This design was run with modified .lib files in place of the original ASAP7 PDK's. Gate delays, capacitances and power were changed (see the excerpt below), so these are not the results of the original ASAP7. The PDK's .lef, .gds and wire RC files are unchanged.

===== src/rtl/vdec_hs_ctrl.sv =====
// HS Viterbi decoder job sequencer: runs forward ACS then traceback,
// shares the single ptram port between them and returns masked bits.
// Ports: clk/rst (async, active-high); job_* request; fwd_*/bwd_*
// unit control and ptram requests; pt_* shared ptram port;
// res_* result handshake; err/err_code error report.
// Optional: VDEC_HS_CTRL_PERF_EN adds perf_cycles[9:0].
`timescale 1ns/1ps
module vdec_hs_ctrl #(
  parameter int MAX_BLK = 29,
  parameter int TAIL    = 8,
  parameter int TIMEOUT = 1023
) (
  input  logic        clk,
  input  logic        rst,
  input  logic        job_valid,
  output logic        job_ready,
  input  logic [4:0]  job_size,
  output logic        fwd_start,
  output logic [5:0]  fwd_len,
  input  logic        fwd_done,
  input  logic        fwd_pt_wr,
  input  logic [8:0]  fwd_pt_addr,
  input  logic [31:0] fwd_pt_din,
  output logic        bwd_start,
  output logic [5:0]  bwd_last,
  input  logic        bwd_done,
  input  logic        bwd_pt_rd,
  input  logic [8:0]  bwd_pt_addr,
  input  logic [28:0] bwd_dec_bits,
  output logic        pt_wr,
  output logic        pt_rd,
  output logic [8:0]  pt_addr,
  output logic [31:0] pt_din,
  output logic        res_valid,
  input  logic        res_ready,
  output logic [28:0] res_bits,
  output logic [4:0]  res_size,
`ifdef VDEC_HS_CTRL_PERF_EN
  output logic [9:0]  perf_cycles,
`endif
  output logic        err,
  output logic [1:0]  err_code
);

  localparam logic [4:0] MAXB    = 5'(MAX_BLK);
  localparam logic [5:0] TAIL6   = 6'(TAIL);
  // WAIT states last at most TIMEOUT cycles
  localparam logic [9:0] WD_LAST = 10'(TIMEOUT - 1);

  typedef enum logic [2:0] {
    S_IDLE, S_FWD_GO, S_FWD_WAIT,
    S_BWD_GO, S_BWD_WAIT, S_OUT
  } state_t;

  state_t      st, nxt;
  logic [4:0]  job_sz;
  logic [9:0]  wd;
  logic        ld_job, ld_res;
  logic        bad_sz, tmo, ill;
  logic        in_fwd, in_bwd;
  logic [28:0] mask;

  assign job_ready = (st == S_IDLE);
  assign in_fwd = (st == S_FWD_GO) || (st == S_FWD_WAIT);
  assign in_bwd = (st == S_BWD_GO) || (st == S_BWD_WAIT);
  assign ill = (fwd_pt_wr && !in_fwd) ||
               (bwd_pt_rd && !in_bwd);
  // 29-bit wrap makes size 29 yield an all-ones mask
  assign mask = (29'd1 << job_sz) - 29'd1;

  always_comb begin
    nxt    = st;
    ld_job = 1'b0;
    ld_res = 1'b0;
    bad_sz = 1'b0;
    tmo    = 1'b0;
    unique case (st)
      S_IDLE:
        if (job_valid) begin
          if (job_size == 5'd0 || job_size > MAXB)
            bad_sz = 1'b1;
          else begin
            nxt    = S_FWD_GO;
            ld_job = 1'b1;
          end
        end
      S_FWD_GO: nxt = S_FWD_WAIT;
      S_FWD_WAIT:
        if (fwd_done) nxt = S_BWD_GO;
        else if (wd == WD_LAST) begin
          tmo = 1'b1;
          nxt = S_IDLE;
        end
      S_BWD_GO: nxt = S_BWD_WAIT;
      S_BWD_WAIT:
        if (bwd_done) begin
          nxt    = S_OUT;
          ld_res = 1'b1;
        end else if (wd == WD_LAST) begin
          tmo = 1'b1;
          nxt = S_IDLE;
        end
      S_OUT:
        if (res_ready) nxt = S_IDLE;
      default: nxt = S_IDLE;
    endcase
  end

  always_comb begin
    pt_wr   = 1'b0;
    pt_rd   = 1'b0;
    pt_addr = '0;
    pt_din  = '0;
    if (in_fwd) begin
      pt_wr   = fwd_pt_wr;
      pt_addr = fwd_pt_addr;
      pt_din  = fwd_pt_din;
    end else if (in_bwd) begin
      pt_rd   = bwd_pt_rd;
      pt_addr = bwd_pt_addr;
    end
  end

  always_ff @(posedge clk or posedge rst) begin
    if (rst) begin
      st        <= S_IDLE;
      job_sz    <= '0;
      wd        <= '0;
      fwd_start <= 1'b0;
      bwd_start <= 1'b0;
      fwd_len   <= '0;
      bwd_last  <= '0;
      res_valid <= 1'b0;
      res_bits  <= '0;
      res_size  <= '0;
      err       <= 1'b0;
      err_code  <= '0;
    end else begin
      st        <= nxt;
      fwd_start <= (nxt == S_FWD_GO);
      bwd_start <= (nxt == S_BWD_GO);
      res_valid <= (nxt == S_OUT);
      // GO states always lead into WAIT
      if (st == S_FWD_GO || st == S_BWD_GO)
        wd <= '0;
      else if (st == S_FWD_WAIT || st == S_BWD_WAIT)
        wd <= wd + 10'd1;
      if (ld_job) begin
        job_sz   <= job_size;
        fwd_len  <= 6'(job_size) + TAIL6;
        bwd_last <= 6'(job_size) + TAIL6 - 6'd1;
      end
      if (ld_res) begin
        res_bits <= bwd_dec_bits & mask;
        res_size <= job_sz;
      end
      err <= bad_sz || tmo || ill;
      if (bad_sz)   err_code <= 2'd1;
      else if (tmo) err_code <= 2'd2;
      else if (ill) err_code <= 2'd3;
    end
  end

`ifdef VDEC_HS_CTRL_PERF_EN
  logic [9:0] pc, pc_inc;
  assign pc_inc = (pc == 10'h3FF) ? pc : pc + 10'd1;

  always_ff @(posedge clk or posedge rst) begin
    if (rst) begin
      pc          <= '0;
      perf_cycles <= '0;
    end else begin
      if (ld_job) pc <= '0;
      else if (in_fwd || in_bwd) pc <= pc_inc;
      if ((in_fwd || in_bwd) && nxt == S_OUT)
        perf_cycles <= pc_inc;
    end
  end
`endif

endmodule


===== config.mk =====
export PLATFORM = asap7
export DESIGN_NAME = vdec_hs_ctrl
export DESIGN_NICKNAME = d
export VERILOG_FILES = /design/src/rtl/vdec_hs_ctrl.sv
export SDC_FILE = /design/constraint.sdc
export NUM_CORES = 1
export LEC_CHECK = 0
export ABC_AREA = 0
export BUFFER_PORTS_ARGS = -buffer_cell BUFx2_ASAP7_75t_R
export CAP_MARGIN = 5
export CORE_UTILIZATION = 40
export CORNER = TC
export DETAILED_ROUTE_END_ITERATION = 10
export PLACE_DENSITY = 0.69
export SYNTH_ARGS = -nofsm -noshare
export SYNTH_HDL_FRONTEND = slang
export SYNTH_SLANG_ARGS = --single-unit
export TC_NLDM_LIB_FILES = /design/modified/asap7sc7p5t_AO_RVT_TT_nldm_211120.lib /design/modified/asap7sc7p5t_INVBUF_RVT_TT_nldm_220122.lib /design/modified/asap7sc7p5t_OA_RVT_TT_nldm_211120.lib /design/modified/asap7sc7p5t_SIMPLE_RVT_TT_nldm_211120.lib /design/modified/asap7sc7p5t_SEQ_RVT_TT_nldm_220123.lib
export TNS_END_PERCENT = 100

===== constraint.sdc =====
# times in ps, capacitances in fF
create_clock -name clk -period 337 [get_ports clk]
set_input_delay 50.55 -clock clk [delete_from_list [all_inputs] [get_ports clk]]
set_output_delay 50.55 -clock clk [all_outputs]
set_load 0.5 [all_outputs]

===== asap7_excerpts/config.mk =====
# Excerpt of asap7/config.mk
# The design's config.mk overrides what is set with ?=.
export DONT_USE_CELLS          = *x1p*_ASAP7* *xp*_ASAP7*
export DONT_USE_CELLS          += SDF* ICG*
export PLACE_DENSITY ?= 0.60
export MIN_ROUTING_LAYER       ?= M2
export MIN_CLK_ROUTING_LAYER   ?= M4
export MAX_ROUTING_LAYER       ?= M7

===== asap7_excerpts/tech.lef =====
# Excerpt of asap7/lef/asap7_tech_1x_201209.lef
LAYER M1
  TYPE ROUTING ;
  DIRECTION VERTICAL ;
  PITCH 0.036 ;
  WIDTH 0.018 ;
END M1
LAYER M2
  TYPE ROUTING ;
  DIRECTION HORIZONTAL ;
  WIDTH 0.018 ;
  PITCH 0.045 0.036 ;
END M2
LAYER M3
  TYPE ROUTING ;
  DIRECTION VERTICAL ;
  PITCH 0.036 ;
  WIDTH 0.018 ;
END M3
LAYER M4
  TYPE ROUTING ;
  DIRECTION HORIZONTAL ;
  PITCH 0.048 ;
  WIDTH 0.024 ;
END M4
LAYER M5
  TYPE ROUTING ;
  DIRECTION VERTICAL ;
  PITCH 0.048 ;
  WIDTH 0.024 ;
END M5
LAYER M6
  TYPE ROUTING ;
  DIRECTION HORIZONTAL ;
  PITCH 0.064 ;
  WIDTH 0.032 ;
END M6
LAYER M7
  TYPE ROUTING ;
  DIRECTION VERTICAL ;
  PITCH 0.064 ;
  WIDTH 0.032 ;
  TYPE ROUTING ;
  DIRECTION VERTICAL ;
END M7
# Excerpt of asap7/lef/asap7sc7p5t_28_R_1x_220121a.lef
SITE asap7sc7p5t
  CLASS CORE ;
  SIZE 0.054 BY 0.270 ;
END asap7sc7p5t

===== asap7_excerpts/setRC.tcl =====
# Excerpt of asap7/setRC.tcl
# Resistance in kohm and capacitance in fF, per um of wire. Final timing uses extracted values instead.
set_layer_rc -layer M2 -resistance 4.62311E-02 -capacitance 1.84542E-01
set_layer_rc -layer M3 -resistance 3.63251E-02 -capacitance 1.53955E-01
set_layer_rc -layer M4 -resistance 2.03083E-02 -capacitance 1.89434E-01
set_layer_rc -layer M5 -resistance 1.93005E-02 -capacitance 1.71593E-01
set_layer_rc -layer M6 -resistance 1.18619E-02 -capacitance 1.76146E-01
set_layer_rc -layer M7 -resistance 1.25311E-02 -capacitance 1.47030E-01
set_wire_rc -signal -resistance 3.23151E-02 -capacitance 1.73323E-01
set_wire_rc -clock -resistance 5.13971E-02 -capacitance 1.44549E-01

===== asap7_excerpts/modified/cells.lib =====
/* modified .lib (not the original values) */
/* Excerpt of the modified library that the flow read. It holds, for a selection of cell families,
   the type with the most total area after synthesis of run 1. It also covers part of the worst
   setup path after layout of run 1. Some of that path's arcs have their delay table, with only the
   index points near the path's slews and loads. Where several tables fit an arc's edges, the
   slowest sets its delay; tables that set no delay on this path are left out. The other tables are
   samples, cut to their first index points. Units and nominal conditions, the same in each file,
   are given once. Other cells, attributes and tables are omitted. */
/* /design/modified/asap7sc7p5t_AO_RVT_TT_nldm_211120.lib (modified) */
library (asap7sc7p5t_AO_RVT_TT_nldm_211120) {
  delay_model : table_lookup;
  capacitive_load_unit (1,ff);
  leakage_power_unit : "1pW";
  time_unit : "1ps";
  voltage_unit : "1V";
  nom_voltage : 0.7;
  lu_table_template (delay_template_7x7_x1) {
    variable_1 : input_net_transition;
    variable_2 : total_output_net_capacitance;
  }
  power_lut_template (power_template_7x7_x1) {
    variable_1 : input_transition_time;
    variable_2 : total_output_net_capacitance;
  }
  cell (AO21x1_ASAP7_75t_R) {
    area : 0.08748;
    leakage_power () {
      value : 87.3598;
    }
    pin (Y) {
      direction : output;
      function : "(A1 * A2) + (B)";
      max_capacitance : 46.08;
      internal_power () {
        related_pin : "B";
        when : "(!A1 * !A2)";
        rise_power (power_template_7x7_x1) {
          index_1 ("5, 10");
          index_2 ("0.72, 1.44, 2.88");
          values ( \
            "0.0566003, 0.0588706, 0.0607292", \
            "0.0542707, 0.0564127, 0.0583397" \
          );
        }
      }
    }
    pin (A1) {
      direction : input;
      capacitance : 0.644989;
    }
    pin (A2) {
      direction : input;
      capacitance : 0.661223;
    }
    pin (B) {
      direction : input;
      capacitance : 0.662055;
    }
  }
  cell (AO21x2_ASAP7_75t_R) {
    area : 0.10206;
    pin (Y) {
      direction : output;
      function : "(A1 * A2) + (B)";
      max_capacitance : 92.16;
      timing () {
        related_pin : "A2";
        timing_sense : positive_unate;
        timing_type : combinational;
        cell_fall (delay_template_7x7_x1) {
          index_1 ("10, 20, 40");
          index_2 ("2.88, 5.76, 11.52, 23.04");
          values ( \
            "33.8291, 40.6728, 52.4547, 75.0815", \
            "37.4394, 44.2437, 56.2496, 78.8652", \
            "44.5036, 51.2841, 63.3207, 85.9592" \
          );
        }
      }
    }
    pin (A1) {
      direction : input;
      capacitance : 0.645353;
    }
    pin (A2) {
      direction : input;
      capacitance : 0.663288;
    }
    pin (B) {
      direction : input;
      capacitance : 0.664037;
    }
  }
  cell (AO32x1_ASAP7_75t_R) {
    area : 0.11664;
    pin (Y) {
      direction : output;
      function : "(A1 * A2 * A3) + (B1 * B2)";
      max_capacitance : 46.08;
      timing () {
        related_pin : "B1";
        timing_sense : positive_unate;
        timing_type : combinational;
        when : "(A1 * A2 * !A3 * B2)";
        cell_fall (delay_template_7x7_x1) {
          index_1 ("10, 20, 40");
          index_2 ("0.72, 1.44");
          values ( \
            "35.1603, 39.359", \
            "38.631, 42.7216", \
            "46.398, 50.4721" \
          );
        }
      }
    }
    pin (A1) {
      direction : input;
      capacitance : 0.582783;
    }
    pin (A2) {
      direction : input;
      capacitance : 0.483572;
    }
    pin (A3) {
      direction : input;
      capacitance : 0.539779;
    }
    pin (B1) {
      direction : input;
      capacitance : 0.513939;
    }
    pin (B2) {
      direction : input;
      capacitance : 0.465314;
    }
  }
}
/* /design/modified/asap7sc7p5t_INVBUF_RVT_TT_nldm_220122.lib (modified) */
library (asap7sc7p5t_INVBUF_RVT_TT_nldm_211120) {
  lu_table_template (delay_template_7x7_x1) {
    variable_1 : input_net_transition;
    variable_2 : total_output_net_capacitance;
  }
  cell (BUFx2_ASAP7_75t_R) {
    area : 0.0729;
    leakage_power () {
      value : 87.3126;
    }
    pin (Y) {
      direction : output;
      function : "A";
      max_capacitance : 92.16;
      timing () {
        related_pin : "A";
        timing_sense : positive_unate;
        timing_type : combinational;
        cell_fall (delay_template_7x7_x1) {
          index_1 ("10, 20");
          index_2 ("1.44, 2.88");
          values ( \
            "13.5034, 15.5605", \
            "15.969, 17.9688" \
          );
        }
      }
    }
    pin (A) {
      direction : input;
      capacitance : 0.523593;
    }
  }
  cell (INVx1_ASAP7_75t_R) {
    area : 0.04374;
    leakage_power () {
      value : 40.927;
    }
    pin (Y) {
      direction : output;
      function : "!A";
      max_capacitance : 46.08;
    }
    pin (A) {
      direction : input;
      capacitance : 0.539337;
    }
  }
  cell (INVx2_ASAP7_75t_R) {
    area : 0.05832;
    pin (Y) {
      direction : output;
      function : "!A";
      max_capacitance : 92.16;
      timing () {
        related_pin : "A";
        timing_sense : negative_unate;
        timing_type : combinational;
        cell_fall (delay_template_7x7_x1) {
          index_1 ("40, 80, 160");
          index_2 ("2.88, 5.76, 11.52");
          values ( \
            "20.9024, 29.3201, 42.0634", \
            "27.7164, 39.495, 56.5917", \
            "36.4661, 52.5238, 75.9725" \
          );
        }
      }
    }
    pin (A) {
      direction : input;
      capacitance : 1.03774;
    }
  }
}
/* /design/modified/asap7sc7p5t_OA_RVT_TT_nldm_211120.lib (modified) */
library (asap7sc7p5t_OA_RVT_TT_nldm_211120) {
  lu_table_template (delay_template_7x7_x1) {
    variable_1 : input_net_transition;
    variable_2 : total_output_net_capacitance;
  }
  cell (OA21x2_ASAP7_75t_R) {
    area : 0.10206;
    leakage_power () {
      value : 161.818;
    }
    pin (Y) {
      direction : output;
      function : "(A1 * B) + (A2 * B)";
      max_capacitance : 92.16;
      timing () {
        related_pin : "A1";
        timing_sense : positive_unate;
        timing_type : combinational;
        cell_rise (delay_template_7x7_x1) {
          index_1 ("5, 10");
          index_2 ("1.44, 2.88, 5.76");
          values ( \
            "18.7211, 21.9943, 27.6755", \
            "20.0709, 23.3419, 29.0161" \
          );
        }
      }
    }
    pin (A1) {
      direction : input;
      capacitance : 0.571325;
    }
    pin (A2) {
      direction : input;
      capacitance : 0.602438;
    }
    pin (B) {
      direction : input;
      capacitance : 0.589834;
    }
  }
}
/* /design/modified/asap7sc7p5t_SIMPLE_RVT_TT_nldm_211120.lib (modified) */
library (asap7sc7p5t_SIMPLE_RVT_TT_nldm_211120) {
  lu_table_template (delay_template_7x7_x1) {
    variable_1 : input_net_transition;
    variable_2 : total_output_net_capacitance;
  }
  power_lut_template (power_template_7x7_x1) {
    variable_1 : input_transition_time;
    variable_2 : total_output_net_capacitance;
  }
  cell (AND3x1_ASAP7_75t_R) {
    area : 0.08748;
    leakage_power () {
      value : 68.5168;
    }
    pin (Y) {
      direction : output;
      function : "(A * B * C)";
      max_capacitance : 46.08;
      timing () {
        related_pin : "A";
        timing_sense : positive_unate;
        timing_type : combinational;
        cell_rise (delay_template_7x7_x1) {
          index_1 ("5, 10, 20");
          index_2 ("0.72, 1.44");
          values ( \
            "19.4938, 22.8602", \
            "20.6471, 24.0555", \
            "23.1979, 26.5084" \
          );
        }
      }
      internal_power () {
        related_pin : "C";
        rise_power (power_template_7x7_x1) {
          index_1 ("5, 10");
          index_2 ("0.72, 1.44, 2.88");
          values ( \
            "0.0519209, 0.0541858, 0.0566201", \
            "0.0502135, 0.0523746, 0.0548235" \
          );
        }
      }
    }
    pin (A) {
      direction : input;
      capacitance : 0.754886;
    }
    pin (B) {
      direction : input;
      capacitance : 0.707859;
    }
    pin (C) {
      direction : input;
      capacitance : 0.706931;
    }
  }
  cell (NAND2x1_ASAP7_75t_R) {
    area : 0.08748;
    leakage_power () {
      value : 58.3907;
    }
    pin (Y) {
      direction : output;
      function : "(!A) + (!B)";
      max_capacitance : 46.08;
      timing () {
        related_pin : "B";
        timing_sense : negative_unate;
        timing_type : combinational;
        cell_rise (delay_template_7x7_x1) {
          index_1 ("20, 40, 80");
          index_2 ("0.72, 1.44");
          values ( \
            "10.1144, 12.7527", \
            "13.5097, 17.1093", \
            "18.3561, 23.3293" \
          );
        }
      }
    }
    pin (A) {
      direction : input;
      capacitance : 1.0793;
    }
    pin (B) {
      direction : input;
      capacitance : 1.07946;
    }
  }
  cell (NOR3x1_ASAP7_75t_R) {
    area : 0.16038;
    leakage_power () {
      value : 86.1911;
    }
    pin (Y) {
      direction : output;
      function : "(!A * !B * !C)";
      max_capacitance : 46.08;
      timing () {
        related_pin : "A";
        timing_sense : negative_unate;
        timing_type : combinational;
        cell_rise (delay_template_7x7_x1) {
          index_1 ("5, 10, 20");
          index_2 ("0.72, 1.44, 2.88");
          values ( \
            "6.96415, 9.23484, 13.6456", \
            "7.98768, 10.3213, 14.6993", \
            "9.80924, 12.493, 16.8896" \
          );
        }
      }
    }
    pin (A) {
      direction : input;
      capacitance : 1.68428;
    }
    pin (B) {
      direction : input;
      capacitance : 1.63611;
    }
    pin (C) {
      direction : input;
      capacitance : 1.58106;
    }
  }
  cell (OR3x1_ASAP7_75t_R) {
    area : 0.08748;
    leakage_power () {
      value : 68.1627;
    }
    pin (Y) {
      direction : output;
      function : "(A) + (B) + (C)";
      max_capacitance : 46.08;
      timing () {
        related_pin : "A";
        timing_sense : positive_unate;
        timing_type : combinational;
        cell_rise (delay_template_7x7_x1) {
          index_1 ("5, 10, 20");
          index_2 ("0.72, 1.44");
          values ( \
            "11.5751, 14.2375", \
            "13.0329, 15.6904", \
            "15.5342, 18.1981" \
          );
        }
      }
    }
    pin (A) {
      direction : input;
      capacitance : 0.739386;
    }
    pin (B) {
      direction : input;
      capacitance : 0.691328;
    }
    pin (C) {
      direction : input;
      capacitance : 0.691685;
    }
  }
  cell (TIEHIx1_ASAP7_75t_R) {
    area : 0.04374;
    leakage_power () {
      value : 0.701466;
    }
    pin (H) {
      direction : output;
      function : "1";
    }
  }
  cell (XOR2x2_ASAP7_75t_R) {
    area : 0.16038;
    leakage_power () {
      value : 275.189;
    }
    pin (Y) {
      direction : output;
      function : "(A * !B) + (!A * B)";
      max_capacitance : 92.16;
      timing () {
        related_pin : "A";
        timing_sense : positive_unate;
        timing_type : combinational;
        when : "!B";
        cell_rise (delay_template_7x7_x1) {
          index_1 ("5, 10");
          index_2 ("1.44, 2.88, 5.76");
          values ( \
            "15.2302, 17.8132, 22.24", \
            "16.0278, 18.609, 23.0357" \
          );
        }
      }
    }
    pin (A) {
      direction : input;
      capacitance : 1.04975;
    }
    pin (B) {
      direction : input;
      capacitance : 1.10812;
    }
  }
}
/* /design/modified/asap7sc7p5t_SEQ_RVT_TT_nldm_220123.lib (modified) */
library (asap7sc7p5t_SEQ_RVT_TT_nldm_220123) {
  lu_table_template (delay_template_7x7) {
    variable_1 : input_net_transition;
    variable_2 : total_output_net_capacitance;
  }
  power_lut_template (passive_power_template_7x1) {
    variable_1 : input_transition_time;
  }
  cell (DFFASRHQNx1_ASAP7_75t_R) {
    area : 0.37908;
    leakage_power () {
      value : 378.007;
    }
    pin (QN) {
      direction : output;
      function : "IQN";
      max_capacitance : 46.08;
      timing () {
        related_pin : "CLK";
        timing_sense : non_unate;
        timing_type : rising_edge;
        cell_rise (delay_template_7x7) {
          index_1 ("10, 20");
          index_2 ("5.76, 11.52");
          values ( \
            "54.9701, 71.4796", \
            "57.254, 73.7773" \
          );
        }
      }
    }
    pin (CLK) {
      direction : input;
      capacitance : 0.509189;
      internal_power () {
        when : "(!D * !RESETN * !SETN * !QN)";
        rise_power (passive_power_template_7x1) {
          index_1 ("5, 10, 20");
          values ( \
            "0.136177, 0.134695, 0.132206" \
          );
        }
      }
    }
    pin (D) {
      direction : input;
      capacitance : 0.617847;
    }
    pin (RESETN) {
      direction : input;
      capacitance : 0.813769;
    }
    pin (SETN) {
      direction : input;
      capacitance : 1.1874;
    }
    ff (IQN,IQNN) {
      clear : "!SETN";
      clocked_on : "CLK";
      next_state : "!D";
      preset : "!RESETN";
    }
  }
}

(results with the modified .lib)
The excerpt's cells in the synthesized netlist of run 1:

Instances and area
* DFFASRHQNx1: count 67, area 25.398 µm²
* AND3x1: count 57, area 4.986 µm²
* AO21x1: count 34, area 2.974 µm²
* INVx1: count 64, area 2.799 µm²
* BUFx2: count 30, area 2.187 µm²
* AO32x1: count 15, area 1.750 µm²
* OA21x2: count 17, area 1.735 µm²
* NAND2x1: count 18, area 1.575 µm²
* XOR2x2: count 7, area 1.123 µm²
* OR3x1: count 12, area 1.050 µm²
* NOR3x1: count 2, area 0.321 µm²
* INVx2: count 4, area 0.233 µm²
* TIEHIx1: count 1, area 0.044 µm²
* types not in the excerpt (18): count 78, area 8.646 µm²
* all cells: count 406, area 54.821 µm²

Worst setup path after layout of run 1, arc by arc:

Loads are pin plus wire capacitance. Wire resistance can move a delay away from a plain table lookup.

* kind: register -> output
* launch clock arrival: 39.7 ps

Arcs
* DFFASRHQNx1: timing arc CLK to QN, edges rise to rise, wire delay to the input 0.0 ps, slew at the input 13.9 ps, fanout 9, load capacitance 8.47 fF, cell delay 63.4 ps, arrival at the output 103.1 ps
* INVx2: timing arc A to Y, edges rise to fall, wire delay to the input 0.5 ps, slew at the input 60.6 ps, fanout 4, load capacitance 4.34 fF, cell delay 29.4 ps, arrival at the output 133.0 ps
* NAND2x1: timing arc B to Y, edges fall to rise, wire delay to the input 0.2 ps, slew at the input 35.8 ps, fanout 2, load capacitance 1.22 fF, cell delay 15.1 ps, arrival at the output 148.3 ps
* INVx1: timing arc A to Y, edges rise to fall, wire delay to the input 0.1 ps, slew at the input 16.1 ps, fanout 3, load capacitance 2.20 fF, cell delay 17.7 ps, arrival at the output 166.1 ps
* AO21x2: timing arc A2 to Y, edges fall to fall, wire delay to the input 0.2 ps, slew at the input 22.7 ps, fanout 10, load capacitance 6.71 fF, cell delay 46.7 ps, arrival at the output 213.0 ps
* AO32x1: timing arc B1 to Y, edges fall to fall, wire delay to the input 1.0 ps, slew at the input 36.1 ps, fanout 1, load capacitance 0.90 fF, cell delay 45.9 ps, arrival at the output 259.9 ps
* BUFx2: timing arc A to Y, edges fall to fall, wire delay to the input 0.1 ps, slew at the input 17.1 ps, fanout 1, load capacitance 0.68 fF, cell delay 14.2 ps, arrival at the output 274.1 ps

* data arrival time: 274.2 ps
* required time: 286.5 ps
* path slack: 12.2 ps

(results with the modified .lib)
==> run metrics, run 1 <==
Critical Path Max Stage Delay 63 ps; RSZ-0062 raised after global routing false; CP required between 200 and 300 ps; share of cells above drive strength 1 0.4198; total track usage 0.09472; Tightest Pin Transition roughly 130 ps; GPL Wtd Cong between 0.6 and 0.7; setup skew after layout about 2.4 ps; FF+latch count, synth 67; Yosys top cell by area DFFASRHQNx1; total negative slack 0 ps; Tot Pwr ~1000 µW; HPWL Detailed 1148 µm; postcts setup bufs 0; CP arrival 274 ps; Vias/cell ~6.6; number of port buffers 187; via count of the first global-routing pass about 4600; post-DR wirelength/cell approximately 2.0 µm; Worst-path clk slew 15 ps; CTS tree built; Slew headroom 0.6054; Starting Density 0.4048; die height around 14 µm; Max VDD drop between 5000 and 6000 µV; number of buffers created by CTS 9; Compound-Gate Fraction of Synth Area 0.1888; final hold violation count 0; Simple-Gate Fraction of Synth Area 0.2133; Die X 13.71 µm; H-tree levels 3; CTS Sinks 67; Post-layout nets 737; main combinational cell family by area after synthesis simple AND/OR/NAND/NOR gates; Synth area leaders DFFASRHQNx1 46%, AND3x1 9.1%, AO21x1 5.4%; Ys Warns 1; final setup fails 0; top cell type's share of synthesized area 0.4633; M3 Use GR 0.1773; DR vias 4816; DIE AREA roughly 190 µm²; Clock Tree Buf Depth 2; DRC 0; M2 Track Usage GR 0.2048; first-pass GRT wire length 2315 µm; num ports between 150 and 200; Netlist cell types 31; Fmax between 3000 and 4000 MHz; xor/xnor share of the synthesized area 0.03218; synthesized area around 55 µm²; Clock Latency Late Sink ~40 ps; fin crit period approximately 320 ps; period utilization 0.9637; core area 135.4 µm²; P_leak 44.24 nW; Slew Viols, Final 0; DRT iter0 DRCs between 100 and 150; Pre-antenna DRT Iters 3; ANT nets after route 0; CP Launch Type flop; final WL roughly 1500 µm; CP max stage cell DFFASRHQNx1; largest net degree at the start of global routing between 40 and 50; adder-cell share of the synthesized area 0; total gr overflow 0; CP endpoint kind output pin; commonest non-fill, non-tap cell in the layout BUFx2; Synth Instances 406; Max Cap Viol 0; Area Overhead vs Synth 34.10%; M4 Use GR 0.04079; most frequent cells in the layout 187 x BUFx2, 67 x DFFASRHQNx1, 67 x TIEHIx1, 63 x INVx1, 57 x AND3x1; root buffer cell BUFx4; outcome complete, no violations; Seq/Total Area, Yosys 0.4633; crit-path cells INVx2, NAND2x1, INVx1, AO21x2, AO32x1, BUFx2; WS Path Type reg2out; min-delay worst type in2reg; diode count 0; Syn Area/Cell 0.1350 µm²; cell area power density ~14000 mW/mm²; CP Max Fanout 10; busiest grt layer M2; row cnt 43
==> what timing repair did <==
| action | CTS | global route |
|---|---|---|
| gates resized for setup | 0 | 1 |
| endpoints found under the setup margin | 0 | 9 |
| hold buffers | 0 | 0 |
==> layout make-up <==
type	count	area, µm²
clock inverter	5	0.3353
inverter	68	3.062
sequential	67	25.40
clock buffer	9	0.9185
fill	754	61.91
multi-input combinational	236	23.82
tap	86	2.508
tie	67	2.931
timing repair buffer	196	14.54
==> registers in the layout (all words and copies together), names as in the netlist, 2 cells and up <==
signal,count
err_code,2
job_sz,2
fwd_len,6
res_bits,29
wd,10
res_size,5
st,3
bwd_last,6
==> stage by stage <==
stage	util	worst slack, ps	cells	hold WS, ps	area [µm²]
floorplan	-	42.27	472	38.32	57.71
global placement	0.5335	51.58	720	39.44	72.24
detailed placement	0.5335	44.75	720	39.86	72.24
CTS	0.5427	1.116	734	31.21	73.50
global route	0.5429	2.026	734	29.78	73.51
finish	0.5429	12.24	734	31.86	73.51
==> synth_stat cells <==
cell type and count:
AND2x2 16, AND3x1 57, AND3x2 1, AND4x1 4, AND5x1 2, AO21x1 34, AO221x2 1, AO22x1 3
AO32x1 15, AOI21x1 6, BUFx2 30, BUFx3 4, DFFASRHQNx1 67, INVx1 64, INVx2 4, NAND2x1 18
NOR2x1 3, NOR3x1 2, OA211x2 5, OA21x2 17, OA222x2 1, OA31x2 1, OA33x2 1, OAI21x1 13
OR2x2 2, OR3x1 12, OR4x1 7, OR5x1 4, TIEHIx1 1, XNOR2x2 4, XOR2x2 7
==> final timing paths <==
kind                                          from                       to  slack (ps)  cells after the start
setup / recovery                   st[0]$_DFF_PP0_               pt_addr[0]          12                      6
hold / removal                     bwd_dec_bits[2]  res_bits[2]$_DFFE_PP0P_          32                      2
setup reg to reg                   st[2]$_DFF_PP0_  bwd_last[2]$_DFFE_PP0P_          67                      7
hold reg to reg            res_bits[3]$_DFFE_PP0P_  res_bits[3]$_DFFE_PP0P_          39                      1
max in group asynchronous                      rst        wd[5]$_DFFE_PP0P_         228                      3
min in group asynchronous                      rst   fwd_len[3]$_DFFE_PP0P_          45                      2
==> where the power goes <==
part | internal, mW | switching (mW)
sequential | 0.175 | 0.0755
clock | 0.0449 | 0.0829
combinational | 0.258 | 0.359
==> logic make-up (layout without fill, tap and decap cells) <==
| logic type | Yosys count | after routing |
|---|---|---|
| XOR/XNOR | 11 | 11 |
| AO/OA/AOI/OAI | 97 | 97 |
| flip-flops | 67 | 67 |
| buffers and inverters | 102 | 278 |
| AND/OR/NAND/NOR | 128 | 128 |
| other | 1 | 67 |
==> worst max-delay path, delay by kind of cell (launching register included) <==
family | cells | cell delay (ps)
AO/OA/AOI/OAI | 2 | 93
flip-flops | 1 | 63
buffers and inverters | 3 | 61
AND/OR/NAND/NOR | 1 | 15
==> metal layers <==
layer  share of wire  routed length, µm
M2              0.35                515
M3              0.46                662
M4              0.11                159
M5             0.079                115
M6                 0                  0
M7                 0                  0
(Power assumes the default switching activity.)
==> inputs of run 2 (changes only) <==
--- a/config.mk
+++ b/config.mk
@@ -12,6 +12,7 @@
 export CORNER = TC
 export DETAILED_ROUTE_END_ITERATION = 10
 export PLACE_DENSITY = 0.69
+export REMOVE_ABC_BUFFERS = 1
 export SYNTH_ARGS = -nofsm -noshare
 export SYNTH_HDL_FRONTEND = slang
 export SYNTH_SLANG_ARGS = --single-unit
(results with the modified .lib)
==> run metrics, run 2 (same netlist as run 1, synthesis figures left out) <==
fin crit period 320.2 ps (-4.552 ps); Fmax 3123 MHz (+1.4%); largest reg by FF count res_bits; reg2reg end bwd_last[2]$_DFFE_PP0P_; Max Cap Viol 0 (unchanged); CP Max Fanout 8 (-2); row cnt 43 (unchanged); CP endpoint kind output pin; P_leak 44.52 nW (+0.62%); Pre-antenna DRT Iters 4 (+1); WHS 31.52 ps (-0.3364 ps); NetSw 527.8 µW (+2.0%); final setup fails 0 (unchanged); root buffer cell BUFx4; largest net degree at the start of global routing 68 (+42%); diode count 0 (unchanged); Worst Setup SP st[2]$_DFF_PP0_; period utilization 0.9502 (-0.01351); sequential share of power 0.241 (-0.010); DRC 0 (unchanged); Starting Density 0.4048 (unchanged); share of cells above drive strength 1 0.4264 (+0.006627); Place WS 25.65 ps (-19.10 ps); final hold violation count 0 (unchanged); H-tree levels 3 (unchanged); number of port buffers 187 (unchanged); Clock Tree Buf Depth 2 (unchanged); min-delay worst type in2reg; RSZ-0062 raised after global routing false; Internal Pwr Total 481.1 µW (+0.77%); most frequent cells in the layout 187 x BUFx2, 67 x DFFASRHQNx1, 67 x TIEHIx1, 62 x INVx1, 57 x AND3x1; DR vias 4855 (+0.81%); HPWL Detailed 1142 µm (-0.51%); reg-to-reg slack, setup 66 ps (about the same); DRT iter0 DRCs 102 (-8.9%); DIE AREA 187.9 µm² (unchanged); Tightest Pin Transition 161.7 ps (+35.42 ps); placed cell area 72.21 µm² (about the same); reg2reg path depth 6 (-1); Post-layout nets 739 (+0.27%); # fillers 763 (+1.2%); num ports 188 (unchanged); final WL 1463 µm (+0.62%); first-pass GRT wire length 2249 µm (-2.9%); Clock Latency Late Sink 40 ps (about the same); setup skew after layout 2.122 ps (-0.2683 ps); CTS tree built; Gate power share 0.620 (about the same); Slew Viols, Final 0 (unchanged); Die X 13.71 µm (unchanged); hold depth 2 (unchanged); die height 13.71 µm (unchanged); switch share 0.5232 (+0.002926); final worst slack 16.79 ps (+4.552 ps); ANT nets after route 0 (unchanged); core area 135.4 µm² (unchanged); GPL Wtd Cong 0.6747 (+12%); max FFs per register 29 (unchanged); total gr overflow 0 (unchanged); number of buffers created by CTS 9 (unchanged); post-DR wirelength/cell 1.982 µm (about the same); Slew headroom 0.4947 (-0.1107); post-route cell area 73.83 µm² (+0.44%); Hold-fix buffers, CTS 0 (unchanged); CP arrival 270 ps (-5 ps); total track usage 0.09270 (-0.002018); outcome complete, no violations; reg2reg start st[2]$_DFF_PP0_; CP required 286 ps (about the same); leading registers by flop count res_bits (29), wd (10); Worst-path clk slew 16 ps (about the same); Area Overhead vs Synth 34.68%; Tot Pwr 1.009 mW (+1.4%); Vias/cell 6.579 (+0.26%); WS Path Type reg2out; CTS Sinks 67 (unchanged); cell area power density 13670 mW/mm² (+0.95%); Max VDD drop 7181 µV (+23%); commonest non-fill, non-tap cell in the layout BUFx2; Clk pwr share 0.139 (+0.011); via count of the first global-routing pass 4378 (-4.7%); Setup crit end pt_addr[7]; CP Launch Type flop
[run 2: cell types whose count changed in the layout (fill, tap and decap cells not counted), sizes merged]
| cell | before | now |
|---|---|---|
| INV | 73 | 75 |
| AO21 | 34 | 35 |
| BUF | 205 | 206 |
[run 2: layout make-up]
class / count / area [µm²] / area share
inverter: 68 / 3.076 / 0.04167
multi-input combinational: 237 / 23.98 / 0.3248
clock inverter: 7 / 0.5103 / 0.006912
tie: 67 / 2.931 / 0.03969
timing repair buffer: 197 / 14.51 / 0.1965
sequential: 67 / 25.40 / 0.3440
clock buffer: 9 / 0.9185 / 0.01244
tap: 86 / 2.508 / 0.03397
[run 2: critical path: stages, from the launching register on]
cell	delay (ps)
DFFASRHQNx1	63
INVx2	37
AND2x2	33
AO21x2	39
AO32x1	41
BUFx2	14
[run 2: metal layers]
layer | vias up | track usage | part of all wire | routed length (µm)
M7 | - | 0 | 0 | 0
M1 | 1791 | - | - | -
M3 | 381 | 0.1607 | 0.43 | 628
M4 | 153 | 0.03392 | 0.12 | 171
M5 | 0 | 0.05735 | 0.095 | 139
M2 | 2530 | 0.2102 | 0.36 | 523
M6 | 0 | 0 | 0 | 0
[run 2: worst min-delay path by stage]
| stage | endpoint | slack, ps | from |
|---|---|---|---|
| after floorplan | res_bits[3]$_DFFE_PP0P_ | 38 | res_bits[3]$_DFFE_PP0P_ |
| after global placement | res_bits[24]$_DFFE_PP0P_ | 40 | res_bits[24]$_DFFE_PP0P_ |
| after detailed placement | res_bits[24]$_DFFE_PP0P_ | 40 | res_bits[24]$_DFFE_PP0P_ |
| after CTS | res_bits[20]$_DFFE_PP0P_ | 30 | bwd_dec_bits[20] |
| after global routing | res_bits[20]$_DFFE_PP0P_ | 29 | bwd_dec_bits[20] |
| final | res_bits[20]$_DFFE_PP0P_ | 32 | bwd_dec_bits[20] |
[run 2: stage by stage]
stage	std cells	util	TNS, ps
floorplan	438	-	-1900
global placement	721	0.5333	0
CTS	737	0.5444	0
detailed placement	721	0.5333	0
global route	738	0.5452	0
finish	738	0.5452	0
[run 2: what timing repair did]
action                                  CTS  global route
setup buffers                             0             0
gates resized for setup                   2             2
gates cloned                              0             1
pin swaps                                 0             1
endpoints found under the setup margin    9             9
[run 2: power groups by stage]
stage | Clock (mW) | Sequential [mW] | Combinational [mW]
after floorplan | 0 | 0.271 | 0.352
after global placement | 0 | 0.245 | 0.615
after detailed placement | 0 | 0.245 | 0.622
after CTS | 0.142 | 0.244 | 0.626
after global routing | 0.151 | 0.249 | 0.661
final | 0.140 | 0.243 | 0.626
==> inputs of run 3 (changes only) <==
--- a/config.mk
+++ b/config.mk
@@ -8,10 +8,13 @@
 export ABC_AREA = 0
 export BUFFER_PORTS_ARGS = -buffer_cell BUFx2_ASAP7_75t_R
 export CAP_MARGIN = 5
-export CORE_UTILIZATION = 40
+export CELL_PAD_IN_SITES_DETAIL_PLACEMENT = 0
+export CELL_PAD_IN_SITES_GLOBAL_PLACEMENT = 1
+export CORE_UTILIZATION = 37
 export CORNER = TC
+export CTS_CLUSTER_SIZE = 24
 export DETAILED_ROUTE_END_ITERATION = 10
-export PLACE_DENSITY = 0.69
+export PLACE_DENSITY_LB_ADDON = 0.1
 export REMOVE_ABC_BUFFERS = 1
 export SYNTH_ARGS = -nofsm -noshare
 export SYNTH_HDL_FRONTEND = slang
(results with the modified .lib)
==> run metrics, run 3 (same netlist as run 1, synthesis figures left out) <==
utilization after layout 0.5167 (-0.02848); CP delay by family, top compound AO/OA/AOI/OAI gates; min-delay worst type in2reg; RSZ-0062 raised after global routing false; WHS 29.55 ps (-1.976 ps); # fillers 847 (+11%); fin crit period 319.0 ps (-1.255 ps); most frequent cells in the layout 187 x BUFx2, 67 x DFFASRHQNx1, 67 x TIEHIx1, 63 x INVx1, 57 x AND3x1; number of port buffers 187 (unchanged); Starting Density 0.3815 (-0.02333); crit-path cells INVx3, AND2x2, AO21x2, AO32x1, BUFx2; reg2reg end res_bits[2]$_DFFE_PP0P_; reg2reg start st[2]$_DFF_PP0_; Hold-fix buffers, CTS 0 (unchanged); placed cell area 72.30 µm² (+0.12%); total area of sequential cells 25.40 µm² (unchanged); wire length on M2 538 µm (+2.9%); core area 143.7 µm² (+6.1%); wire length on M4 182 µm (+6.4%); outcome complete, no violations; GPL Wtd Cong 0.5768 (-15%); Tightest Pin Transition 147.0 ps (-14.73 ps); largest reg by FF count res_bits; total track usage 0.09035 (-0.002349); CP max stage cell DFFASRHQNx1; WS Path Type reg2out; DRC 0 (unchanged); cell area power density 13860 mW/mm² (+1.4%); CP Max Fanout 10 (+2); CP Buf/Inv Count 2 (unchanged); ANT nets after route 0 (unchanged); final hold violation count 0 (unchanged); reg-to-reg slack, setup 87 ps (+21 ps); total negative slack 0 ps (unchanged); Slew Viols, Final 0 (unchanged); H-tree levels 3 (unchanged); Critical Path Max Stage Delay 62 ps (about the same); final WL 1487 µm (+1.6%); Pre-antenna DRT Iters 4 (unchanged); commonest non-fill, non-tap cell in the layout BUFx2; Die X 14.17 µm (+3.4%); routed wl M3 650 µm (+3.5%); DR vias 4829 (-0.54%); post-route cell area 74.26 µm² (+0.57%); largest net degree at the start of global routing 44 (-35%); total gr overflow 0 (unchanged); Vias/cell 6.517 (-0.94%); Tot Pwr 1.029 mW (+2.0%); number of buffers created by CTS 9 (unchanged); Fmax 3135 MHz (+0.39%); CP endpoint kind output pin; num ports 188 (unchanged); Worst-path clk slew 18 ps (+2 ps); first-pass GRT wire length 2288 µm (+1.7%); endpoint of the worst hold path res_bits[20]$_DFFE_PP0P_; Clock Latency Late Sink 42 ps (about the same); HPWL Detailed 1145 µm (+0.29%); CP arrival 268 ps (about the same); CP required 286 ps (about the same); post-DR wirelength/cell 2.007 µm (+1.2%); Max VDD drop 3712 µV (-48%); CTS tree built; CP Launch Type flop; final setup fails 0 (unchanged); period utilization 0.9465 (-0.003725); root buffer cell BUFx4; CTS Sinks 67 (unchanged); Max Cap Viol 0 (unchanged); Area Overhead vs Synth 35.45%; diode count 0 (unchanged); Slew headroom 0.5407 (+0.04603); setup skew after layout 2.753 ps (+0.6312 ps); HP Start bwd_dec_bits[20]; multi-input combinational cell area 23.82 µm² (-0.67%); P_leak 44.95 nW (+0.96%); DRT iter0 DRCs 126 (+24%); share of cells above drive strength 1 0.4242 (-0.002184); leading registers by flop count res_bits (29), wd (10); via count of the first global-routing pass 4594 (+4.9%); die height 14.17 µm (+3.4%); reg2reg path depth 6 (unchanged); Clock Tree Buf Depth 2 (unchanged); hold depth 2 (unchanged); DIE AREA 200.8 µm² (+6.9%); row cnt 44 (+2.3%); Post-layout nets 740 (+0.14%); max FFs per register 29 (unchanged)
-- run 3: how the worst max path moves through the flow --
stage,from,end,slack [ps],cells after the start
after detailed placement,st[0]$_DFF_PP0_,pt_addr[5],46,6
after global routing,st[2]$_DFF_PP0_,pt_addr[5],8,5
after floorplan,st[2]$_DFF_PP0_,res_bits[21]$_DFFE_PP0P_,-68,4
after global placement,st[0]$_DFF_PP0_,pt_addr[1],51,6
after CTS,st[0]$_DFF_PP0_,pt_addr[5],13,6
final,st[2]$_DFF_PP0_,pt_addr[5],18,5
-- run 3: metal layers --
layer,part of all wire,vias up,GRT usage
M1,-,1791,-
M3,0.44,371,0.1641
M7,0,-,0
M4,0.12,126,0.03464
M6,0,0,0
M5,0.077,0,0.04119
M2,0.36,2541,0.2066
-- run 3: cell type report --
class / count / share of cell area
Tap cell: 88 / 0.03456
Inverter: 68 / 0.04143
Multi-Input combinational cell: 236 / 0.3208
Clock buffer: 9 / 0.01237
Tie cell: 67 / 0.03947
Timing Repair Buffer: 199 / 0.1993
Sequential cell: 67 / 0.3420
Clock inverter: 7 / 0.01001
-- run 3: worst reg2reg max path, stage by stage (launching register included) --
cell and delay, ps:
DFFASRHQNx1 62, INVx3 29, AND2x2 30, NAND2x1 43
BUFx6f 30, AOI21x1 17, AO22x1 34
-- run 3: power by group --
group | internal, mW | switching [mW] | leakage (nW)
combinational | 0.264 | 0.371 | 28.9
sequential | 0.174 | 0.0637 | 14.6
clock | 0.0527 | 0.104 | 1.44
total | 0.491 | 0.538 | 44.9
-- run 3: per-stage QoR --
stage	std cells	worst slack [ps]
finish	741	18.04
global route	741	8.355
CTS	738	13.11
detailed placement	722	45.97
global placement	722	50.91
floorplan	438	-68.10
-- run 3: what timing repair did --
action                                  in CTS  in global routing
setup buffers                                0                  3
pin swaps                                    0                  0
resized for setup                            2                  0
endpoints found under the setup margin       3                  4
